--- config.mk ---
export PLATFORM = ihp-sg13g2
export DESIGN_NAME = adc_range_guard
export DESIGN_NICKNAME = d
export VERILOG_FILES = /design/src/rtl/adc_range_guard_pkg.sv /design/src/rtl/window_comparator.sv /design/src/rtl/adc_range_guard.sv
export SDC_FILE = /design/constraint.sdc
export NUM_CORES = 1
export LEC_CHECK = 0
export BUFFER_PORTS_ARGS = -buffer_cell sg13g2_buf_2
export CORE_MARGIN = 20
export CORE_UTILIZATION = 50
export DETAILED_ROUTE_END_ITERATION = 12
export GPL_ROUTABILITY_DRIVEN = 0
export PLACE_DENSITY = 0.78
export SYNTH_ARGS = -nofsm -noshare
export SYNTH_HDL_FRONTEND = slang
export SYNTH_SLANG_ARGS = --single-unit
--- constraint.sdc ---
create_clock -name clock -period 2.7 [get_ports clock]
set_input_delay 0.405 -clock clock [delete_from_list [all_inputs] [get_ports clock]]
set_output_delay 0.405 -clock clock [all_outputs]
set_load 0.005 [all_outputs]
--- src/rtl/adc_range_guard_pkg.sv ---
`default_nettype none
// ============================================================================
// Module  : adc_range_guard_pkg
// Purpose : Shared types for the ADC range guard -- the protection state
//           encoding used by the guard FSM and visible to any block that
//           needs to decode it.
// Ports   : none (package)
// Revision: 1.0 - initial release
// ============================================================================
package adc_range_guard_pkg;

  localparam int unsigned STATE_W = 2;

  typedef enum logic [STATE_W-1:0] {
    ST_NORMAL  = 2'd0,
    ST_PENDING = 2'd1,
    ST_TRIPPED = 2'd2
  } guard_state_e;

endpackage : adc_range_guard_pkg
`default_nettype wire

--- src/rtl/window_comparator.sv ---
`default_nettype none
// ============================================================================
// Module  : window_comparator
// Purpose : Signed strict window compare of one sample against an upper and
//           a lower threshold.
// Ports   : data_i      - signed sample
//           thr_high_i  - signed upper threshold
//           thr_low_i   - signed lower threshold
//           above_o     - data_i >  thr_high_i
//           below_o     - data_i <  thr_low_i
// Revision: 1.0 - initial release
// ============================================================================
module window_comparator #(
  parameter int WIDTH = 16
) (
  input  logic signed [WIDTH-1:0] data_i,
  input  logic signed [WIDTH-1:0] thr_high_i,
  input  logic signed [WIDTH-1:0] thr_low_i,
  output logic                    above_o,
  output logic                    below_o
);

  // With thr_low > thr_high every value is either above the upper or below
  // the lower limit, so an inverted window naturally flags every sample.
  assign above_o = (data_i > thr_high_i);
  assign below_o = (data_i < thr_low_i);

endmodule : window_comparator
`default_nettype wire

--- src/rtl/adc_range_guard.sv ---
`default_nettype none
// ============================================================================
// Module  : adc_range_guard
// Purpose : Over/under-range protection on a calibrated ADC sample stream.
//           Consecutive out-of-range transfers are debounced; once tripped
//           the stream is zeroed until trip_clear or trip_enable drops.
// Ports   : clock, reset (async, active-low)
//           pipeline_flush  - drop in-flight output and pending debounce
//           thr_high/thr_low- signed trip window
//           debounce_len    - out-of-range transfers needed to trip
//           trip_enable     - low forces NORMAL and pass-through
//           trip_clear      - leave TRIPPED
//           data_in_*       - stream slave (valid/ready/data)
//           data_out_*      - stream master (valid/ready/data), latency 1
//           fault           - high while TRIPPED
//           fault_high      - direction of the tripping sample (1 = upper)
// Revision: 1.0 - initial release
// ============================================================================
module adc_range_guard
  import adc_range_guard_pkg::*;
#(
  parameter int DATA_PATH_WIDTH = 16,
  parameter int COUNTER_WIDTH   = 8
) (
  input  logic                              clock,
  input  logic                              reset,
  input  logic                              pipeline_flush,
  input  logic signed [DATA_PATH_WIDTH-1:0] thr_high,
  input  logic signed [DATA_PATH_WIDTH-1:0] thr_low,
  input  logic        [COUNTER_WIDTH-1:0]   debounce_len,
  input  logic                              trip_enable,
  input  logic                              trip_clear,
  input  logic                              data_in_valid,
  output logic                              data_in_ready,
  input  logic signed [DATA_PATH_WIDTH-1:0] data_in_data,
  output logic                              data_out_valid,
  input  logic                              data_out_ready,
  output logic signed [DATA_PATH_WIDTH-1:0] data_out_data,
  output logic                              fault,
  output logic                              fault_high
);

  guard_state_e                      state_q, state_d;
  logic [COUNTER_WIDTH-1:0]          count_q, count_d;
  logic                              fault_high_q, fault_high_d;
  logic                              dout_valid_q, dout_valid_d;
  logic signed [DATA_PATH_WIDTH-1:0] dout_data_q, dout_data_d;

  logic                              xfer_w;
  logic                              above_w;
  logic                              below_w;
  logic                              oor_w;
  logic                              zero_out_w;
  logic [COUNTER_WIDTH:0]            count_inc_w;

  window_comparator #(
    .WIDTH (DATA_PATH_WIDTH)
  ) u_window_comparator (
    .data_i     (data_in_data),
    .thr_high_i (thr_high),
    .thr_low_i  (thr_low),
    .above_o    (above_w),
    .below_o    (below_w)
  );

  // No internal buffering: the upstream may only move when downstream can.
  assign data_in_ready = data_out_ready;
  assign xfer_w        = data_in_valid & data_out_ready;
  assign oor_w         = above_w | below_w;

  // Extra bit so the increment cannot wrap before the compare.
  assign count_inc_w   = {1'b0, count_q} + {{COUNTER_WIDTH{1'b0}}, 1'b1};

  // Samples arriving while already TRIPPED are blanked; the sample that
  // causes the trip is still in PENDING/NORMAL and therefore passes.
  assign zero_out_w    = (state_q == ST_TRIPPED) && trip_enable;

  // --------------------------------------------------------------------------
  // Protection FSM: next state
  // --------------------------------------------------------------------------
  always_comb begin
    state_d      = state_q;
    count_d      = count_q;
    fault_high_d = fault_high_q;

    if (!trip_enable) begin
      state_d = ST_NORMAL;
      count_d = '0;
    end else if ((state_q == ST_TRIPPED) && trip_clear) begin
      // Clear wins over any sample transferred in the same cycle.
      state_d = ST_NORMAL;
      count_d = '0;
    end else if (pipeline_flush) begin
      // Flush drops pending debounce but never releases a trip.
      if (state_q == ST_PENDING) begin
        state_d = ST_NORMAL;
        count_d = '0;
      end
    end else if (xfer_w) begin
      unique case (state_q)
        ST_NORMAL: begin
          if (oor_w) begin
            if (debounce_len <= COUNTER_WIDTH'(1)) begin
              state_d      = ST_TRIPPED;
              count_d      = '0;
              fault_high_d = above_w;
            end else begin
              state_d = ST_PENDING;
              count_d = COUNTER_WIDTH'(1);
            end
          end
        end
        ST_PENDING: begin
          if (oor_w) begin
            // >= also covers debounce_len lowered below the current count.
            if (count_inc_w >= {1'b0, debounce_len}) begin
              state_d      = ST_TRIPPED;
              count_d      = '0;
              fault_high_d = above_w;
            end else begin
              count_d = count_inc_w[COUNTER_WIDTH-1:0];
            end
          end else begin
            state_d = ST_NORMAL;
            count_d = '0;
          end
        end
        ST_TRIPPED: begin
          state_d = ST_TRIPPED;
        end
        default: begin
          state_d = ST_NORMAL;
          count_d = '0;
        end
      endcase
    end
  end

  // --------------------------------------------------------------------------
  // Output stage: one register, latency 1
  // --------------------------------------------------------------------------
  always_comb begin
    dout_valid_d = xfer_w & ~pipeline_flush;
    dout_data_d  = dout_data_q;
    if (xfer_w) begin
      dout_data_d = zero_out_w ? '0 : data_in_data;
    end
  end

  always_ff @(posedge clock or negedge reset) begin
    if (!reset) begin
      state_q      <= ST_NORMAL;
      count_q      <= '0;
      fault_high_q <= 1'b0;
      dout_valid_q <= 1'b0;
      dout_data_q  <= '0;
    end else begin
      state_q      <= state_d;
      count_q      <= count_d;
      fault_high_q <= fault_high_d;
      dout_valid_q <= dout_valid_d;
      dout_data_q  <= dout_data_d;
    end
  end

  assign data_out_valid = dout_valid_q;
  assign data_out_data  = dout_data_q;
  assign fault          = (state_q == ST_TRIPPED);
  assign fault_high     = fault_high_q;

endmodule : adc_range_guard
`default_nettype wire

==> summary.md, run 1 <==
| Metric | Value |
|---|---|
| Crit path max fanout | 8 |
| CTS tree | done |
| Cell variety after synth | 33 |
| Pins over their fanout limit | 0 |
| CTS buffer count | 5 |
| Starting density of the core | between 50 and 60% |
| DR pass1 iterations | 4 |
| Syn-to-layout area delta | 19.0% |
| Final core occ | 62.6% |
| CP arrival | 2.16 ns |
| Initial drt markers | roughly 160 |
| CP Launch Type | flip-flop |
| Tot GR Track Use | under 10% |
| Global-route wire length before repair | approximately 15000 µm |
| Mapped Cells | 316 |
| Setup TNS | 0 ns |
| Unrepaired setup endpoints after global routing | no |
| Yosys warnings | 1 |
| Setup violators final | 0 |
| Inserted Diodes | 0 |
| Most frequent CP cell | nand4_1 |
| Drt via density | ~6 |
| Vias | 2480 |
| Min Tclk post-route | between 2 and 2.5 ns |
| Final ANT Viol Nets | 0 |
| Final Hold Viols | 0 |
| Most common cell after layout, fill and taps aside | buf_2 |
| Layout Nets | roughly 470 |
| H-Tree Depth | 2 |
| Chip Height | around 130 µm |
| Clock root buffer | buf_4 |
| FILL cells | ~440 |
| Pin count of the biggest net entering global routing | 9 |
| GRT overflow | 0 |
| Input/output buffers | 82 |
| Share of layout cells above drive strength 1 | 22.4% |
| Number of synthesized register bits | 28 |
| Clock Path Buffers | 2 |
| Postcts setup bufs | 0 |
| Commonest non-fill, non-tap cells in the layout | 82 x buf_2, 38 x inv_1, 28 x o21ai_1, 28 x dfrbpq_1, 24 x nand2b_1 |
| Leakage | roughly 210 nW |
| Max Slew Vio Count | 0 |
| Critical path type | reg2reg |
| Avg Synthesized Cell Area | around 13 µm² |
| Row count | 23 |
| Clock Sinks | 28 |
| FMAX | approximately 480 MHz |
| Tap Count | 0 |
| Worst path cell trace | nand4_1 -> nor2_1 -> xnor2_1 -> o21ai_1 -> a221oi_1 -> and2_2 -> buf_1 -> nand4_1 -> nand3_1 |
| Clock latency on the worst-skew pair | about 0.19 ns |
| Core area | between 7000 and 8000 µm² |
| Clock transition at path regs | approximately 0.050 ns |
| Post-Synthesis Net Count | 379 |
| Slew HR | between 80% and 90% |
| Seq/Total Area, Yosys | about 33% |
| CTS resizes | 0 |
| Ports | 83 |
| Clock Skews | approximately 0.0021 ns |
| Final wirelength | 9460 µm |
| Wire per inst | 23.2 µm |
| Critical-path top delay cell | a221oi_1 |
| Max-cap viol count | 0 |
| Worst Path Required | 2.77 ns |
| Vias in the first global route | 2504 |
| Crit. End Element | flip-flop |
| Worst hold path type | reg2reg |
| Status | completed |
| CP top delay family | simple AND/OR/NAND/NOR gates |
| Die area | between 15000 and 20000 µm² |
| Synth Cell Area | between 4000 and 5000 µm² |
| DP HPWL | 8180 µm |
| Die Wd | between 100 and 150 µm |
| Peak VDD IR | between 1.5 and 2 mV |
| Cts hold-fix bufs | 0 |
| Critical path buffers and inverters | 1 |
| DRC viols | 0 |
| Final period util | 77.4% |
| CP max stage delay | 0.33 ns |
| Initial antenna violation count | 0 |
| Power Density | 213 nW/µm² |
| Worst-margin pin slew | about 0.40 ns |
[synthesized netlist by cell type (all sizes together)]
| cell type | instances | area share [%] |
|---|---|---|
| nand3 | 12 | 2.6 |
| and2 | 3 | 0.70 |
| xor2 | 1 | 0.35 |
| nor4 | 5 | 1.3 |
| or2 | 7 | 1.6 |
| or3 | 4 | 1.3 |
| nor2 | 19 | 3.3 |
| inv | 38 | 5.0 |
| xnor2 | 11 | 3.9 |
| a221oi | 11 | 3.9 |
| nand2 | 22 | 3.9 |
| nand4 | 16 | 4.2 |
| nand2b | 24 | 5.3 |
| or4 | 1 | 0.35 |
| mux2 | 2 | 0.88 |
| dfrbpq | 28 | 33 |
| a22oi | 22 | 5.8 |
| a21o | 4 | 1.2 |
| o21ai | 28 | 6.2 |
| nor3 | 4 | 1.1 |
| a21oi | 13 | 2.9 |
| nand3b | 4 | 1.2 |
| buf | 10 | 3.2 |
| nor2b | 20 | 4.4 |
| and3 | 4 | 1.2 |
| and4 | 3 | 1.1 |
[report_power, final]
part,switching [mW],internal [mW]
combinational,0.137,0.117
sequential,0.0214,0.625
clock,0.0768,0.0684
[through the flow]
step | instances | power (mW) | hold WS [ns] | cell area (µm²) | worst slack, ns
6_report | 407 | 1.05 | 0.320 | 4910 | 0.611
5_1_grt | 407 | 1.09 | 0.342 | 4910 | 0.464
4_1_cts | 407 | 1.05 | 0.327 | 4910 | 0.675
3_5_place_dp | 402 | 0.907 | 0.313 | 4840 | 0.657
3_3_place_gp | 402 | 0.902 | 0.293 | 4840 | 0.664
2_1_floorplan | 316 | 0.799 | 0.274 | 4130 | 1.03
[registers in the layout, indices dropped and copies added, names as in the netlist]
register / flops
data_out_data: 16
count_q: 8
state_q: 2
data_out_valid: 1
fault_high: 1
[worst min-delay path: cells and delay by family, from the launching register on]
family	cells	cell delay [ns]
buf+inv	1	0.03
flops	1	0.18
compound gates	1	0.08
[layer usage]
metal | routed length, µm | global-route usage (%) | share of wire, %
Metal5 | 0 | 0 | 0
Metal3 | 4230 | 12.0 | 45
Metal2 | 5010 | 18.7 | 53
Metal4 | 223 | 0.0274 | 2.4
[kinds of logic (layout without fill, tap and decap cells)]
| group | Yosys count | count (layout) | share of synthesized area (%) |
|---|---|---|---|
| DFF | 28 | 28 | 33.2 |
| muxes | 2 | 2 | 0.879 |
| and+or+nand+nor | 148 | 148 | 33.5 |
| buffers and inverters | 48 | 139 | 8.22 |
| xor gates and xnor gates | 12 | 12 | 4.22 |
| AOI/OAI and AO/OA | 78 | 78 | 19.9 |
[cell type report]
type	count	area, µm²	share of cell area [%]
multi-input cells	240	2420	49.2
inverters	38	207	4.21
flip-flops and latches	28	1370	27.9
repair buffers	96	846	17.2
clock buffers	5	72.6	1.48
[path summary, 6_finish.rpt]
kind                                           to              from  depth (start not counted)  slack (ns)
worst max-delay path                   count_q[2]        count_q[3]                          9        0.61
worst min-delay path             data_out_data[2]  data_out_data[2]                          2        0.32
worst max register to register         count_q[2]        count_q[3]                          9        0.61
worst min register to register   data_out_data[2]  data_out_data[2]                          2        0.32
max in group asynchronous              count_q[2]             reset                          3        1.72
min in group asynchronous       data_out_data[10]             reset                          1        0.47
Note: power is estimated with default switching activity, not from simulation.
==> inputs of run 2 (changes only) <==
==> constraint.sdc (replaced) <==
create_clock -name clock -period 2.03 [get_ports clock]
set_input_delay 0.3045 -clock clock [delete_from_list [all_inputs] [get_ports clock]]
set_output_delay 0.3045 -clock clock [all_outputs]
set_load 0.005 [all_outputs]
==> summary.md, run 2 (synthesized netlist as in run 1, its figures left out) <==
| Metric | Value |
|---|---|
| Global-route wire length before repair | 14900 µm (-0.67%) |
| Row count | 23 (unchanged) |
| DP HPWL | 8380 µm (+2.4%) |
| Status | completed |
| Final wirelength | 9700 µm (+2.5%) |
| Postcts setup bufs | 0 (unchanged) |
| Clock latency on the worst-skew pair | 0.19 ns (about the same) |
| CTS tree | done |
| Unrepaired setup endpoints after global routing | no |
| Ports | 83 (unchanged) |
| Drt via density | 6.12 (+0.39%) |
| Share of layout cells above drive strength 1 | 22.5% (+0.14 points) |
| Initial drt markers | 168 (+7.0%) |
| Die area | 17100 µm² (unchanged) |
| CP Launch Type | flip-flop |
| DR pass1 iterations | 4 (unchanged) |
| Tot GR Track Use | 7.53% (+0.065 points) |
| FMAX | 545 MHz (+14%) |
| Chip Height | 131 µm (unchanged) |
| Wire per inst | 23.7 µm (+2.0%) |
| Clock Path Buffers | 2 (unchanged) |
| Initial antenna violation count | 0 (unchanged) |
| Clock Skews | 0.00341 ns (+0.00129 ns) |
| Fin cells | 409 (+0.49%) |
| GRT overflow | 0 (unchanged) |
| CTS resizes | 0 (unchanged) |
| Leakage | 202 nW (-3.3%) |
| Clock Sinks | 28 (unchanged) |
| Pins over their fanout limit | 0 (unchanged) |
| Clock root buffer | buf_4 |
| Inserted Diodes | 0 (unchanged) |
| Worst hold path type | in2reg |
| Max reg flops | 16 (unchanged) |
| Crit. End Element | flip-flop |
| Setup TNS | 0 ns (unchanged) |
| Peak VDD IR | 3.31 mV (+120%) |
| Most common cell after layout, fill and taps aside | buf_2 |
| CTS buffer count | 5 (unchanged) |
| Commonest non-fill, non-tap cells in the layout | 83 x buf_2, 38 x inv_1, 28 x o21ai_1, 28 x dfrbpq_1, 24 x nand2b_1 |
| Slew HR | 87.4% (+3.3 points) |
| Crit path max fanout | 8 (unchanged) |
| CP arrival | 1.91 ns (-0.25 ns) |
| Syn-to-layout area delta | 19.4% |
| Clock transition at path regs | 0.05 ns (about the same) |
| Die Wd | 131 µm (unchanged) |
| Max-cap viol count | 0 (unchanged) |
| Pin count of the biggest net entering global routing | 9 (unchanged) |
| Layout Nets | 474 (+0.42%) |
| Worst Path Required | 2.10 ns (-0.67 ns) |
| Vias | 2502 (+0.89%) |
| Input/output buffers | 82 (unchanged) |
| Power Density | 285 nW/µm² (+34%) |
| Final Hold Viols | 0 (unchanged) |
| Starting density of the core | 52.6% (unchanged) |
| Final period util | 90.4% (+13 points) |
| Cts hold-fix bufs | 0 (unchanged) |
| Tap Count | 0 (unchanged) |
| Final ANT Viol Nets | 0 (unchanged) |
| Dpl cells | 404 (+0.50%) |
| Vias in the first global route | 2406 (-3.9%) |
| Setup violators final | 0 (unchanged) |
| H-Tree Depth | 2 (unchanged) |
| DRC viols | 0 (unchanged) |
| Max Slew Vio Count | 0 (unchanged) |
| Core area | 7850 µm² (unchanged) |
| Critical path type | reg2reg |
| Min Tclk post-route | 1.84 ns (-0.254 ns) |
| Worst-margin pin slew | 0.316 ns (-0.0827 ns) |
## run 2: where the power goes
part / switching (mW) / internal (mW)
Combinational: 0.184 / 0.158
Clock: 0.108 / 0.0911
Sequential: 0.0296 / 0.831
Total: 0.322 / 1.08
## run 2: through the flow
step	instance area, µm²	util [%]	power, mW	worst slack (ns)	hold WS [ns]
after floorplan	4130	-	1.06	0.395	0.274
after global placement	4860	61.9	1.20	0.185	0.294
after detailed placement	4860	61.9	1.21	0.132	0.303
after CTS	4930	62.8	1.41	0.198	0.240
after global routing	4930	62.8	1.46	0.0220	0.238
final	4930	62.8	1.40	0.195	0.244
## run 2: final cells by class
class	count	area [µm²]
repair buffers	98	862
multi-input cells	240	2420
flip-flops and latches	28	1370
fillers	452	2920
inverters	38	207
clock buffers	5	72.6
## run 2: worst paths after layout
path,to,slack [ns],cells after the start,startpoint
min in group asynchronous,state_q[0],0.34,1,reset
worst min register to register,count_q[7],0.32,2,count_q[7]
worst min-delay path,data_out_valid,0.24,2,pipeline_flush
worst max-delay path,count_q[3],0.19,9,count_q[3]
worst max register to register,count_q[3],0.19,9,count_q[3]
max in group asynchronous,data_out_data[2],1.23,3,reset
## run 2: routing by layer
metal | track usage, % | wire length, µm | up-vias
Metal1 | - | - | 1323
Metal2 | 19.4 | 5170 | 1121
Metal3 | 11.7 | 4230 | 58
Metal4 | 0 | 293 | 0
Metal5 | 0 | 0 | -
## run 2: worst max-delay path, stage by stage, from the launching register on
cell	delay, ns
dfrbpq_1	0.25
nand4_1	0.32
nor2_1	0.20
xnor2_1	0.13
o21ai_1	0.08
a221oi_1	0.19
and2_2	0.18
buf_1	0.16
nand4_1	0.14
nand3_1	0.06
==> inputs of run 3 (changes only) <==
--- a/config.mk
+++ b/config.mk
@@ -11,6 +11,8 @@
 export DETAILED_ROUTE_END_ITERATION = 12
 export GPL_ROUTABILITY_DRIVEN = 0
 export PLACE_DENSITY = 0.78
+export REMOVE_ABC_BUFFERS = 1
 export SYNTH_ARGS = -nofsm -noshare
 export SYNTH_HDL_FRONTEND = slang
+export SYNTH_HIERARCHICAL = 1
 export SYNTH_SLANG_ARGS = --single-unit
==> summary.md, run 3 <==
| Metric | Value |
|---|---|
| Commonest non-fill, non-tap cells in the layout | 84 x buf_2, 40 x inv_1, 28 x a21oi_1, 28 x o21ai_1, 28 x dfrbpq_1 |
| Max Slew Vio Count | 0 (unchanged) |
| CTS buffer count | 5 (unchanged) |
| Crit path max fanout | 6 (-2) |
| Final wirelength | 9900 µm (+2.1%) |
| Cts hold-fix bufs | 0 (unchanged) |
| Avg Synthesized Cell Area | 12.8 µm² (-1.7%) |
| Status | completed |
| Synth top area share | 32.3% (-0.97 points) |
| Clock root buffer | buf_4 |
| Final ANT Viol Nets | 0 (unchanged) |
| Initial drt markers | 132 (-21%) |
| Chip Height | 132 µm (+1.0%) |
| Slew HR | 90.2% (+2.8 points) |
| Wire per inst | 22.8 µm (-3.7%) |
| Setup ws final | 0.197 ns (+0.00213 ns) |
| Syn-to-layout area delta | 21.4% |
| Core area | 7970 µm² (+1.6%) |
| CTS tree | done |
| Final core occ | 64.8% (+1.9 points) |
| Max-cap viol count | 0 (unchanged) |
| Most common cell after layout, fill and taps aside | buf_2 |
| DP HPWL | 8560 µm (+2.1%) |
| CP Launch Type | input port |
| Global-route wire length before repair | 15500 µm (+4.4%) |
| Input/output buffers | 82 (unchanged) |
| Metal2 GRT Util | 19.7% (+0.33 points) |
| Critical path type | in2reg |
| Clock Sinks | 28 (unchanged) |
| Seq/Total Area, Yosys | 32.3% (-0.97 points) |
| Tap Count | 0 (unchanged) |
| Top post-synthesis cells by area | dfrbpq_1 32%, xnor2_1 6.1%, a21oi_1 6.0% |
| Worst Path Required | 2.09 ns (about the same) |
| Number of synthesized register bits | 28 (unchanged) |
| Die Wd | 132 µm (+1.0%) |
| Peak VDD IR | 3.40 mV (+2.7%) |
| Layout Nets | 499 (+5.3%) |
| Starting density of the core | 53.3% (+0.72 points) |
| Pin count of the biggest net entering global routing | 9 (unchanged) |
| Clock transition at path regs | 0.05 ns (about the same) |
| Worst-margin pin slew | 0.246 ns (-0.0700 ns) |
| DRC viols | 0 (unchanged) |
| GR Util Metal3 | 11.7% (-0.081 points) |
| Power Density | 258 nW/µm² (-9.2%) |
| H-Tree Depth | 2 (unchanged) |
| Clock Skews | 0.00481 ns (+0.00141 ns) |
| Clock latency on the worst-skew pair | 0.19 ns (about the same) |
| Cell variety after synth | 31 (-6.1%) |
| Ports | 83 (unchanged) |
| Most frequent cells after synthesis | 40 x inv_1, 28 x a21oi_1, 28 x dfrbpq_1, 28 x o21ai_1, 24 x nand2b_1 |
| FMAX | 546 MHz (+0.12%) |
| Initial antenna violation count | 0 (unchanged) |
| Final Hold Viols | 0 (unchanged) |
| Vias in the first global route | 2608 (+8.4%) |
| Inserted Diodes | 0 (unchanged) |
| Grt peak-use layer | Metal2 |
| Most frequent cell after synthesis | inv_1 |
| Min Tclk post-route | 1.83 ns (-0.00213 ns) |
| Vias | 2648 (+5.8%) |
| Row count | 23 (unchanged) |
| Mapped Cells | 331 (+4.7%) |
| Share of layout cells above drive strength 1 | 21.9% (-0.60 points) |
| Die area | 17500 µm² (+2.1%) |
| GRT overflow | 0 (unchanged) |
| Area leader, netlist | dfrbpq_1 |
| Primary FF master, synth | dfrbpq_1 |
| Leakage | 202 nW (-0.24%) |
| Synth Cell Area | 4250 µm² (+3.0%) |
| CP arrival | 1.89 ns (-0.02 ns) |
| Worst hold path type | in2reg |
| Unrepaired setup endpoints after global routing | no |
| Max reg flops | 16 (unchanged) |
| Crit. End Element | flip-flop |
| Clock Path Buffers | 2 (unchanged) |
| Pins over their fanout limit | 0 (unchanged) |
| Setup violators final | 0 (unchanged) |
| Drt via density | 6.10 (-0.26%) |
| Yosys warnings | 4 (+3) |
| DR pass1 iterations | 4 (unchanged) |
| DP Worst Slack | -0.149 ns (-0.281 ns) |
| Metal4 usage | 0% (unchanged) |
| R2R Setup Slk | 0.27 ns (+0.08 ns) |
| Final period util | 90.3% (-0.10 points) |
| Tot GR Track Use | 7.59% (+0.054 points) |
-- run 3: final timing paths --
kind,startpoint,to,cells past startpoint
worst max-delay path,data_in_data[4],count_q[4],14
worst min-delay path,pipeline_flush,data_out_valid,2
worst max register to register,count_q[3],count_q[0],9
worst min register to register,data_out_data[7],data_out_data[7],2
max in group asynchronous,reset,data_out_data[3],2
min in group asynchronous,reset,fault_high,1
-- run 3: timing repair --
item                                    CTS  global route
resized for setup                         0             2
hold endpoints to repair                  0             0
endpoints found under the setup margin    0             9
setup buffers                             0             1
-- run 3: worst max-delay path: stages --
cell and delay [ns]:
buf_2 0.07, nor2b_1 0.07, or3_2 0.18, nor4_1 0.24, nand3b_1 0.13, a21oi_1 0.04, a21o_1 0.14, nor2_1 0.09
nor3_1 0.05, a21oi_1 0.09, nor2_1 0.07, nand2b_1 0.20, buf_1 0.12, o21ai_1 0.09
-- run 3: power breakdown --
part	total [mW]	internal (mW)	switching (mW)
combinational	0.305	0.145	0.160
clock	0.200	0.0912	0.109
sequential	0.828	0.809	0.0190
total	1.33	1.05	0.287
-- run 3: cells by family (layout without fill, tap and decap cells) --
family / after synthesis / after routing / synth area share (%)
and+or+nand+nor: 139 / 139 / 30.0
AOI/OAI and AO/OA: 93 / 93 / 22.6
buffers and inverters: 50 / 153 / 7.77
DFF: 28 / 28 / 32.3
xor gates and xnor gates: 19 / 19 / 6.49
muxes: 2 / 2 / 0.854
-- run 3: routing by layer --
layer,wire [µm],vias up
Metal5,0,-
Metal4,426,0
Metal3,4270,81
Metal2,5200,1187
Metal1,-,1380
-- run 3: through the flow --
stage / instances / instance area (µm²) / total power, mW / hold slack [ns] / TNS, ns
3_3_place_gp: 428 / 5070 / 1.13 / 0.303 / -0.0770
6_report: 434 / 5160 / 1.33 / 0.316 / 0
2_1_floorplan: 321 / 4140 / 0.981 / 0.300 / 0
4_1_cts: 433 / 5140 / 1.33 / 0.304 / 0
3_5_place_dp: 428 / 5070 / 1.14 / 0.308 / -1.10
5_1_grt: 434 / 5160 / 1.39 / 0.317 / 0
-- run 3: cell type report --
| class | instances | area (µm²) |
|---|---|---|
| multi-input combinational | 253 | 2560 |
| timing repair buffer | 108 | 936 |
| fill | 436 | 2810 |
| sequential | 28 | 1370 |
| clock buffer | 5 | 72.6 |
| inverter | 40 | 218 |
